**src/rtl/fetch_unit_pkg.sv**
```systemverilog
// Shared types and constants for the instruction fetch unit.
package fetch_unit_pkg;

  typedef enum logic {
    FETCH = 1'b0,
    VALID = 1'b1
  } fetch_state_e;

  localparam logic [31:0] RESET_PC_DEFAULT = 32'h0000_3000;
  localparam logic [31:0] IMEM_LO_DEFAULT  = 32'h0000_3000;
  localparam logic [31:0] IMEM_HI_DEFAULT  = 32'h0000_6FFC;
  localparam logic [31:0] NOP              = 32'h0000_0000;

  // True when a fetch address is misaligned or outside the instruction window.
  function automatic logic fetch_addr_bad(input logic [31:0] addr,
                                          input logic [31:0] lo,
                                          input logic [31:0] hi);
    return (addr[1:0] != 2'b00) || (addr < lo) || (addr > hi);
  endfunction

endpackage

```
**src/rtl/fetch_unit_pc_reg.sv**
```systemverilog
// Program counter register: 32-bit, async reset to RESET_PC, loads d when load_en.
module pc_reg
  import fetch_unit_pkg::*;
#(
  parameter logic [31:0] RESET_PC = RESET_PC_DEFAULT
) (
  input  logic        clk,
  input  logic        reset,
  input  logic        load_en,
  input  logic [31:0] d,
  output logic [31:0] q
);

  logic [31:0] pc_d;
  logic [31:0] pc_q;

  always_comb begin
    pc_d = pc_q;
    if (load_en) pc_d = d;
  end

  always_ff @(posedge clk or posedge reset) begin
    if (reset) pc_q <= RESET_PC;
    else       pc_q <= pc_d;
  end

  assign q = pc_q;

endmodule

```
**src/rtl/fetch_unit.sv**
```systemverilog
// Two-state instruction fetch unit (FETCH -> VALID -> FETCH).
// Optional address checking is enabled by defining FETCH_ADDR_CHECK_EN.
module fetch_unit
  import fetch_unit_pkg::*;
#(
  parameter logic [31:0] RESET_PC = RESET_PC_DEFAULT,
  parameter logic [31:0] IMEM_LO  = IMEM_LO_DEFAULT,
  parameter logic [31:0] IMEM_HI  = IMEM_HI_DEFAULT
) (
  input  logic        clk,
  input  logic        reset,
  input  logic [31:0] npc,
  input  logic        stall,
  input  logic [31:0] imem_rdata,
  input  logic        imem_ready,
  output logic        imem_req,
  output logic [31:0] imem_addr,
  output logic [31:0] pc,
  output logic [31:0] instr,
  output logic        instr_valid,
  output logic        exc_adel
);

`ifdef FETCH_ADDR_CHECK_EN
  localparam logic ADDR_CHECK_EN = 1'b1;
`else
  localparam logic ADDR_CHECK_EN = 1'b0;
`endif

  fetch_state_e state_d, state_q;
  logic [31:0]  instr_d, instr_q;
  logic         instr_valid_d, instr_valid_q;
  logic         exc_adel_d, exc_adel_q;
  logic         pc_load;
  logic         addr_err;

  pc_reg #(
    .RESET_PC(RESET_PC)
  ) u_pc_reg (
    .clk    (clk),
    .reset  (reset),
    .load_en(pc_load),
    .d      (npc),
    .q      (pc)
  );

  assign addr_err = ADDR_CHECK_EN && fetch_addr_bad(pc, IMEM_LO, IMEM_HI);

  // A faulting address completes the fetch immediately with a NOP and the error flag.
  always_comb begin
    state_d       = state_q;
    instr_d       = instr_q;
    instr_valid_d = instr_valid_q;
    exc_adel_d    = exc_adel_q;
    pc_load       = 1'b0;
    case (state_q)
      FETCH: begin
        if (addr_err) begin
          state_d       = VALID;
          instr_d       = NOP;
          instr_valid_d = 1'b1;
          exc_adel_d    = 1'b1;
        end else if (imem_ready) begin
          state_d       = VALID;
          instr_d       = imem_rdata;
          instr_valid_d = 1'b1;
          exc_adel_d    = 1'b0;
        end
      end
      VALID: begin
        if (!stall) begin
          state_d       = FETCH;
          pc_load       = 1'b1;
          instr_valid_d = 1'b0;
          exc_adel_d    = 1'b0;
        end
      end
    endcase
  end

  always_ff @(posedge clk or posedge reset) begin
    if (reset) begin
      state_q       <= FETCH;
      instr_q       <= NOP;
      instr_valid_q <= 1'b0;
      exc_adel_q    <= 1'b0;
    end else begin
      state_q       <= state_d;
      instr_q       <= instr_d;
      instr_valid_q <= instr_valid_d;
      exc_adel_q    <= exc_adel_d;
    end
  end

  // Reset gates the request combinationally so it drops without waiting for an edge.
  assign imem_req    = (state_q == FETCH) && !reset && !addr_err;
  assign imem_addr   = pc;
  assign instr       = instr_q;
  assign instr_valid = instr_valid_q;
  assign exc_adel    = exc_adel_q & ADDR_CHECK_EN;

endmodule

```
**config.mk**
```make
export PLATFORM = ihp-sg13g2
export DESIGN_NAME = fetch_unit
export DESIGN_NICKNAME = d
export VERILOG_FILES = /design/src/rtl/fetch_unit_pkg.sv /design/src/rtl/fetch_unit_pc_reg.sv /design/src/rtl/fetch_unit.sv
export SDC_FILE = /design/constraint.sdc
export NUM_CORES = 1
export LEC_CHECK = 0
export ABC_AREA = 1
export BUFFER_PORTS_ARGS = -buffer_cell sg13g2_buf_2
export CAP_MARGIN = 20
export CORE_MARGIN = 20
export CORE_UTILIZATION = 35
export CTS_CLUSTER_DIAMETER = 80
export DETAILED_ROUTE_END_ITERATION = 16
export HOLD_SLACK_MARGIN = 0.06
export PLACE_DENSITY = 0.73
export REMOVE_ABC_BUFFERS = 1
export SYNTH_ARGS = -nofsm -noshare
export SYNTH_HDL_FRONTEND = slang
export SYNTH_SLANG_ARGS = --single-unit
```
**constraint.sdc**
```tcl
create_clock -name clk -period 1.7 [get_ports clk]
set_clock_uncertainty 0.05 [all_clocks]
set_input_delay 0.17 -clock clk [delete_from_list [all_inputs] [get_ports clk]]
set_output_delay 0.17 -clock clk [all_outputs]
set_load 0.02 [all_outputs]
```
==> summary.md, run 1 <==
| Metric | Value |
|---|---|
| Die area | 0.0275 mm² |
| CTS Buf Count | 17 |
| Remaining antenna violation count after routing | 0 |
| Cell area power density | 604 mW/mm² |
| Critical Path AT | 1.66 ns |
| Synth Instances | 326 |
| Filler cell count in the final layout | 816 |
| Worst Setup Path Type | register to register |
| Setup ws final | 0.196 ns |
| Critical-path top delay cell | dlygate4sd3_1 |
| Gr usage total | 7.56% |
| Setup bufs post-CTS | 0 |
| Synth warnings | 1 |
| Syn Std Cell Area | 0.00555 mm² |
| Worst-margin pin slew | 0.254 ns |
| Crit. End Element | register |
| Post-synth top cells | 74 x nand2_1, 66 x dfrbpq_1, 62 x nand3_1 |
| Largest cells by area after synthesis | dfrbpq_1 58%, nand2_2 11%, nand3_1 10%, nand2_1 9.7%, buf_1 4.8% |
| First-pass GRT wire length | 23.2 mm |
| Die X | 166 µm |
| Leakage | 499 nW |
| Synth top area share | 58.2% |
| Final HPWL DP | 11.7 mm |
| Initial core utilization | 36.5% |
| Final GP Congestion | 0.618 |
| Hold path depth | 3 |
| Skew-Pair Late Insertion Delay | 0.33 ns |
| Largest net degree at the start of global routing | 17 |
| Tcrit/Tclk final | 88.4% |
| Register bit total from synthesis | 66 |
| Clock root cell | buf_4 |
| Setup TNS | 0 ns |
| P&R area growth vs syn | 52.5% |
| Design area | 0.00847 mm² |
| Netlist cell types | 14 |
| Dpl ws | 0.591 ns |
| CP Max Fanout | 8 |
| WL Metal2 | 7.71 mm |
| Hold Path Class | input port to register |
| Top_reg_cell synth | dfrbpq_1 |
| Crit path cell chain | inv_8 -> buf_1 -> buf_1 -> buf_1 -> nand3_1 -> dlygate4sd3_1 -> nand2_2 |
| R2R cell count | 7 |
| Max-slew headroom at the worst pin | 89.9% |
| Hold slack final | 0.0835 ns |
| Status | complete, but fails checks |
| Maximum clock rate | 0.665 GHz |
| Metal3 wire length | 7.87 mm |
| CP max stage delay | 0.41 ns |
| Overflow after GRT | 0 |
| Tap Cells | 0 |
| WL per Instance | 27.1 µm |
| Most frequent cell after synthesis | nand2_1 |
| Hold Violations, Final | 0 |
| CTS sink cnt | 66 |
| Number of DRC markers in iteration 0 | 100 |
| Crit path top cell by count | buf_1 |
| Crit path launch type | register |
| Failing checks | fanout limit |
| Vias in the first global route | 3,150 |
| Max Slew Vio Count | 0 |
| Cell taking the most area after synthesis | dfrbpq_1 |
| Initial antenna violation count | 0 |
| DR pass1 iterations | 4 |
| # rows | 32 |
| Clk buf depth | 2 |
| RSZ-0062 raised after global routing | false |
| I/O pin count | 167 |
| Diode count | 0 |
| CTS H-tree depth | 4 |
| Core area | 0.0152 mm² |
| Post-place instance area | 0.00686 mm² |
| Chip height | 166 µm |
| Total Wirelength | 15.7 mm |
| Worst path required time | 1.86 ns |
| Share of cells above drive strength 1 | 42.1% |
| Port Buffers | 165 |
| CTS tree | built |
| Tmin final | 1.50 ns |
| Share of the yosys chip area belonging to registers | 58.2% |
| Drc violations | 0 |
| Vias per inst | 5.04 |
| Via Count | 2,920 |
| Mapped Avg Cell Area | 17.0 µm² |
| Max VDD drop | 20.4 mV |
| DR WL Metal4 | 105 µm |
| Max-fanout violation count | 1 |
| Clk slew on worst S/H paths | 0.03 ns |
| Max Cap Viol | 0 |
| Final net count | 635 |
| # setup viols final | 0 |
## critical path, delay by kind of cell, from the launching register on
kind          cells  cell delay, ns
simple gates      2            0.14
buf+inv           5            0.91
flops             1            0.28
## kinds of logic after synthesis
kind of cell / after synthesis / synth area share [%]
AOI/OAI and AO/OA: 2 / 0.425
buffers and inverters: 61 / 9.80
other: 1 / 0.131
and+or+nand+nor: 196 / 31.4
DFF: 66 / 58.2
## registers in the layout, indices dropped and copies added (netlist names)
signal       flops
instr_valid      1
u_pc_reg.q      32
state_q          1
instr           32
## area by class of cell
type	instances	area, µm²	area share [%]
tie	1	7.26	0.0857
sequential	66	3230	38.2
multi-input combinational	198	1770	20.9
inverter	8	58.1	0.686
clock inverter	14	76.2	0.900
timing repair buffer	275	2930	34.6
clock buffer	17	392	4.63
## worst paths after layout
kind                                                    to  slack, ns                  start
worst max-delay path                 instr[27]$_DFFE_PP0P_       0.20      state_q$_DFF_PP0_
worst min-delay path                     state_q$_DFF_PP0_       0.08             imem_ready
worst max register to register       instr[27]$_DFFE_PP0P_       0.20      state_q$_DFF_PP0_
worst min register to register       instr[15]$_DFFE_PP0P_       0.24  instr[15]$_DFFE_PP0P_
max in group asynchronous        u_pc_reg.q[5]$_DFFE_PP0P_       1.00                  reset
min in group asynchronous       u_pc_reg.q[26]$_DFFE_PP0P_       0.15                  reset
## stage by stage
step	std cells	utilization [%]	power (mW)
floorplan	273	-	3.24
global placement	478	45.1	3.80
detailed placement	478	45.1	3.83
CTS	579	55.7	5.14
global route	579	55.7	5.32
finish	579	55.7	5.12
## layer usage
metal | global-route usage, % | vias to the layer above | part of all wire, %
Metal5 | 0 | - | 0
Metal1 | - | 1547 | -
Metal3 | 13.6 | 23 | 50
Metal4 | 0 | 0 | 0.67
Metal2 | 17.0 | 1350 | 49
## what timing repair did
item,in CTS,in global routing
hold buffers,70,0
endpoints found under the hold margin,65,0
gates resized for setup,0,0
## power by group
group | total, mW | internal, mW | switching [mW]
Combinational | 1.24 | 0.526 | 0.709
Sequential | 2.69 | 2.52 | 0.164
Clock | 1.20 | 0.733 | 0.463
## cell usage in the layout, fill, tap and decap left out
cell type and n:
dfrbpq_1 66, nand2_1 74, buf_4 1, a21oi_2 1, inv_8 1, buf_8 16, tielo 1, inv_1 20
nor2_1 2, o21ai_1 1, nand3_1 62, buf_1 39, inv_2 1, dlygate4sd3_1 70, nand2_2 58, buf_2 166
No activity file was read; power rests on OpenSTA's default activity.
==> run 2: changes to the inputs <==
==> constraint.sdc (replaced) <==
create_clock -name clk -period 1.7 [get_ports clk]
set_clock_uncertainty 0.05 [all_clocks]
set_input_delay 0.34 -clock clk [delete_from_list [all_inputs] [get_ports clk]]
set_output_delay 0.34 -clock clk [all_outputs]
set_load 0.02 [all_outputs]
==> summary.md, run 2 (synthesis gave the netlist of run 1 again) <==
| Metric | Value |
|---|---|
| RSZ-0062 raised after global routing | false |
| Vias in the first global route | 2,978 (-5.5%) |
| # hold bufs at CTS | 0 (-100%) |
| Cell area power density | 677 mW/mm² (+12%) |
| PostCTS Resize Cnt | 0 (unchanged) |
| DR WL Metal4 | 19 µm (-82%) |
| Setup bufs post-CTS | 0 (unchanged) |
| Filler cell count in the final layout | 899 (+10%) |
| Crit path cell chain | buf_1 -> nor2_1 -> buf_2 |
| Tmin final | 1.32 ns (-0.186 ns) |
| Max-slew headroom at the worst pin | 89.8% (about the same) |
| Chip height | 166 µm (unchanged) |
| Skew-Pair Late Insertion Delay | 0.32 ns (about the same) |
| Clk slew on worst S/H paths | 0.03 ns (about the same) |
| Status | complete, but fails checks |
| Finished Layout Cells | 512 (-12%) |
| Max-fanout violation count | 1 (unchanged) |
| CTS Buf Count | 17 (unchanged) |
| Commonest non-fill, non-tap cells in the layout | 168 x buf_2, 74 x nand2_1, 66 x dfrbpq_1 |
| I/O pin count | 167 (unchanged) |
| Most common cell after layout, fill and taps aside | buf_2 |
| CTS H-tree depth | 4 (unchanged) |
| Max VDD drop | 20.3 mV (-0.38%) |
| Die X | 166 µm (unchanged) |
| Final GP Congestion | 0.629 (+1.7%) |
| Final net count | 568 (-11%) |
| P&R area growth vs syn | 32.5% |
| CP max stage delay | 0.28 ns (-0.13 ns) |
| Initial antenna violation count | 0 (unchanged) |
| CP Buf/Inv Count | 2 (-3) |
| Clk buf depth | 2 (unchanged) |
| Diode count | 0 (unchanged) |
| Total Wirelength | 13.8 mm (-12%) |
| Critical-path top delay cell | dfrbpq_1 |
| Overflow after GRT | 0 (unchanged) |
| Die area | 0.0275 mm² (unchanged) |
| Remaining antenna violation count after routing | 0 (unchanged) |
| Placed cells | 481 (+0.63%) |
| Final HPWL DP | 11.6 mm (-0.92%) |
| Gr usage total | 6.71% (-0.86 points) |
| Top delay family on crit path | flip-flops |
| DR pass1 iterations | 4 (unchanged) |
| Crit path launch type | register |
| Critical Path AT | 0.93 ns (-0.73 ns) |
| Worst-margin pin slew | 0.256 ns (+0.00184 ns) |
| # rows | 32 (unchanged) |
| CTS tree | built |
| Core area | 0.0152 mm² (unchanged) |
| Crit. End Element | output port |
| CTS sink cnt | 66 (unchanged) |
| CP Max Fanout | 5 (-3) |
| WL per Instance | 27.0 µm (-0.29%) |
| Tcrit/Tclk final | 77.5% (-11 points) |
| Leakage | 541 nW (+8.3%) |
| Worst Setup Path Type | register to output port |
| # setup viols final | 0 (unchanged) |
| Port Buffers | 165 (unchanged) |
| WL Metal2 | 6.10 mm (-21%) |
| Layout Utilization | 48.4% (-7.3 points) |
| Metal3 wire length | 7.72 mm (-2.0%) |
| Hold Path Class | input port to register |
| Hold Violations, Final | 0 (unchanged) |
| Share of cells above drive strength 1 | 48.2% (+6.1 points) |
| Initial core utilization | 36.5% (unchanged) |
| Worst path required time | 1.31 ns (-0.55 ns) |
| Clock root cell | buf_4 |
| Number of DRC markers in iteration 0 | 113 (+13%) |
| Failing checks | fanout limit |
| Vias per inst | 5.07 (+0.54%) |
| Drc violations | 0 (unchanged) |
| Maximum clock rate | 0.759 GHz (+14%) |
| Largest net degree at the start of global routing | 17 (unchanged) |
| Tap Cells | 0 (unchanged) |
| First-pass GRT wire length | 20.6 mm (-11%) |
| Via Count | 2,596 (-11%) |
| Max Cap Viol | 0 (unchanged) |
| Max Slew Vio Count | 0 (unchanged) |
run 2: cell types whose count changed in the layout (fill, tap and decap cells not counted), sizes merged:
cell	before	now
dlygate4sd3	70	0
buf	222	225
run 2: final cells by class:
cell class / count / area [µm²] / area share (%)
clock buffers: 17 / 392 / 5.33
inverters: 8 / 58.1 / 0.789
tie cells: 1 / 7.26 / 0.0986
clock inverters: 14 / 76.2 / 1.04
multi-input cells: 198 / 1770 / 24.0
flip-flops and latches: 66 / 3230 / 43.9
repair buffers: 208 / 1820 / 24.8
run 2: worst paths after layout:
path	depth (start not counted)	slack, ns	from	endpoint
setup / recovery	3	0.38	state_q$_DFF_PP0_	imem_req
hold / removal	3	0.14	npc[16]	u_pc_reg.q[16]$_DFFE_PP0P_
setup reg to reg	6	0.55	state_q$_DFF_PP0_	instr[28]$_DFFE_PP0P_
hold reg to reg	2	0.24	instr[21]$_DFFE_PP0P_	instr[21]$_DFFE_PP0P_
max in group asynchronous	4	0.88	reset	instr[26]$_DFFE_PP0P_
min in group asynchronous	2	0.32	reset	instr[7]$_DFFE_PP0P_
run 2: worst register-to-register path, stage by stage, from the launching register on:
cell	delay [ns]
dfrbpq_1	0.25
inv_8	0.04
buf_1	0.17
buf_1	0.17
buf_1	0.17
nand3_1	0.11
nand2_1	0.07
run 2: per-stage QoR:
step	setup WS [ns]	setup TNS [ns]	total power, mW	cell area, µm²	hold slack (ns)
3_3_place_gp	0.572	0	3.81	6890	0.226
5_1_grt	0.284	0	5.19	7360	0.0988
3_5_place_dp	0.533	0	3.84	6890	0.230
2_1_floorplan	-0.0522	-3.44	3.24	5070	0.221
6_report	0.383	0	4.98	7360	0.135
4_1_cts	0.362	0	5.03	7360	0.118
run 2: layer usage:
| metal | share of wire [%] | GRT usage [%] |
|---|---|---|
| Metal4 | 0.14 | 0 |
| Metal5 | 0 | 0 |
| Metal2 | 44 | 13.4 |
| Metal3 | 56 | 13.3 |
run 2: power by group:
group	switching, mW	internal (mW)
logic	0.677	0.440
registers	0.160	2.52
clock network	0.450	0.732
total	1.29	3.69
==> run 3: changes to the inputs <==
Settings changed: PLACE_DENSITY 0.73 to 0.76.
Clock period 1.7 ns to 1.1 ns, I/O delays scaled along.
==> summary.md, run 3 (synthesis gave the netlist of run 1 again) <==
| Metric | Value |
|---|---|
| Vias per inst | 5.03 (-0.78%) |
| Clk buf depth | 2 (unchanged) |
| Sw Ratio | 25.9% (+0.10 points) |
| Drc violations | 0 (unchanged) |
| Logic pwr share | 24.7% (+2.3 points) |
| Max-slew headroom at the worst pin | 91.3% (+1.5 points) |
| Initial core utilization | 36.5% (unchanged) |
| I/O pin count | 167 (unchanged) |
| Sequential share of power | 52.2% (-1.6 points) |
| Tap Cells | 0 (unchanged) |
| CTS Buf Count | 17 (unchanged) |
| Crit path launch type | register |
| First-pass GRT wire length | 23.9 mm (+16%) |
| P&R area growth vs syn | 55.8% |
| Die X | 166 µm (unchanged) |
| Diode count | 0 (unchanged) |
| Failing checks | fanout limit |
| Register area | 0.00324 mm² (about the same) |
| Max Slew Vio Count | 0 (unchanged) |
| Most common cell after layout, fill and taps aside | buf_2 |
| Largest net degree at the start of global routing | 17 (unchanged) |
| Commonest non-fill, non-tap cells in the layout | 170 x buf_2, 74 x nand2_1, 65 x dlygate4sd3_1, 65 x dfrbpq_1, 62 x nand3_1 |
| Final HPWL DP | 11.4 mm (-1.7%) |
| Worst path required time | 0.83 ns (-0.48 ns) |
| Leakage | 494 nW (-8.6%) |
| Max VDD drop | 12.0 mV (-41%) |
| Worst-margin pin slew | 0.218 ns (-0.0382 ns) |
| Gr usage total | 7.78% (+1.1 points) |
| Critical Path AT | 0.75 ns (-0.18 ns) |
| Skew-Pair Late Insertion Delay | 0.33 ns (about the same) |
| Net Sw Power | 2.06 mW (+60%) |
| Overflow after GRT | 0 (unchanged) |
| CTS sink cnt | 66 (unchanged) |
| Vias in the first global route | 3,190 (+7.1%) |
| Share of cells above drive strength 1 | 45.5% (-2.8 points) |
| CTS H-tree depth | 4 (unchanged) |
| Worst Setup Path Type | register to output port |
| RSZ-0062 raised after global routing | false |
| DR pass1 iterations | 4 (unchanged) |
| Clock power frac | 23.1% (-0.6 points) |
| Cell area power density | 919 mW/mm² (+36%) |
| Number of DRC markers in iteration 0 | 144 (+27%) |
| Tmin final | 1.02 ns |
| Final net count | 639 (+13%) |
| Maximum clock rate | 0.977 GHz |
| # setup viols final | 0 (unchanged) |
| Initial antenna violation count | 0 (unchanged) |
| Hold slack final | 0.163 ns (+0.0278 ns) |
| # rows | 32 (unchanged) |
| Total Wirelength | 15.8 mm (+14%) |
| Crit. End Element | output port |
| Filler cell count in the final layout | 806 (-10%) |
| Chip height | 166 µm (unchanged) |
| Internal Pwr Total | 5.89 mW (+59%) |
| Port Buffers | 165 (unchanged) |
| Hold Violations, Final | 0 (unchanged) |
| Max Cap Viol | 0 (unchanged) |
| Multi-input gate area | 0.00177 mm² (+0.21%) |
| Die area | 0.0275 mm² (unchanged) |
| Tcrit/Tclk final | 93.0% |
| Remaining antenna violation count after routing | 0 (unchanged) |
| Max-fanout violation count | 1 (unchanged) |
| Status | complete, but fails checks |
| Hold Path Class | input port to register |
| Clock root cell | buf_4 |
| WL per Instance | 27.2 µm (+0.50%) |
| Total power draw | 7.96 mW (+60%) |
| Via Count | 2,933 (+13%) |
| CP Max Fanout | 7 (+2) |
| Final GP Congestion | 0.627 (-0.32%) |
| Clk slew on worst S/H paths | 0.03 ns (about the same) |
| Core area | 0.0152 mm² (unchanged) |
| CTS tree | built |
[run 3: area by class of cell]
class                   count  share of cell area, %
repair buffers            279                   36.0
flip-flops and latches     66                   37.4
tie cells                   1                 0.0839
clock buffers              17                   4.53
multi-input cells         198                   20.5
inverters                   8                  0.671
clock inverters            14                  0.881
[run 3: routing by layer]
metal | share of wire, % | track usage (%) | wire length [µm] | up-vias
Metal5 | 0 | 0 | 0 | -
Metal4 | 0.86 | 0 | 136 | 0
Metal3 | 45 | 12.6 | 7180 | 32
Metal2 | 54 | 19.2 | 8520 | 1340
Metal1 | - | - | - | 1561
[run 3: through the flow]
stage | worst slack, ns | setup TNS (ns) | cells | cell area (µm²) | util (%)
floorplan | -0.532 | -46.02 | 273 | 5070 | -
global placement | 0.160 | 0 | 486 | 7090 | 46.6
detailed placement | 0.135 | 0 | 486 | 7090 | 46.6
CTS | 0.0461 | 0 | 583 | 8650 | 56.9
global route | 0.00887 | 0 | 583 | 8650 | 56.9
finish | 0.0767 | 0 | 583 | 8650 | 56.9
[run 3: path summary, 6_finish.rpt]
| path | startpoint | to | slack (ns) | cells after the start |
|---|---|---|---|---|
| max | state_q$_DFF_PP0_ | imem_req | 0.08 | 3 |
| min | imem_ready | instr[16]$_DFFE_PP0P_ | 0.16 | 4 |
| max reg2reg | state_q$_DFF_PP0_ | instr[11]$_DFFE_PP0P_ | 0.09 | 6 |
| min reg2reg | instr[10]$_DFFE_PP0P_ | instr[10]$_DFFE_PP0P_ | 0.24 | 2 |
| max in group asynchronous | reset | u_pc_reg.q[11]$_DFFE_PP0P_ | 0.52 | 3 |
| min in group asynchronous | reset | u_pc_reg.q[15]$_DFFE_PP0P_ | 0.19 | 2 |
[run 3: worst max-delay path: stages (launching register included)]
cell      delay, ns
dfrbpq_2       0.19
buf_8          0.08
nor2_2         0.05
buf_2          0.11
[run 3: power groups by stage]
stage | sequential (mW) | clock [mW] | combinational (mW)
final | 4.15 | 1.84 | 1.97
after global routing | 4.19 | 2.01 | 2.10
after CTS | 4.14 | 1.89 | 1.96
after detailed placement | 4.17 | 0 | 1.80
after global placement | 4.15 | 0 | 1.77
after floorplan | 4.57 | 0 | 0.430
[run 3: timing repair]
| action | CTS | global route |
|---|---|---|
| setup buffers | 1 | 0 |
| setup endpoints to repair | 1 | 2 |
| gates resized for setup | 3 | 2 |
| hold buffers | 65 | 0 |
| endpoints found under the hold margin | 65 | 0 |
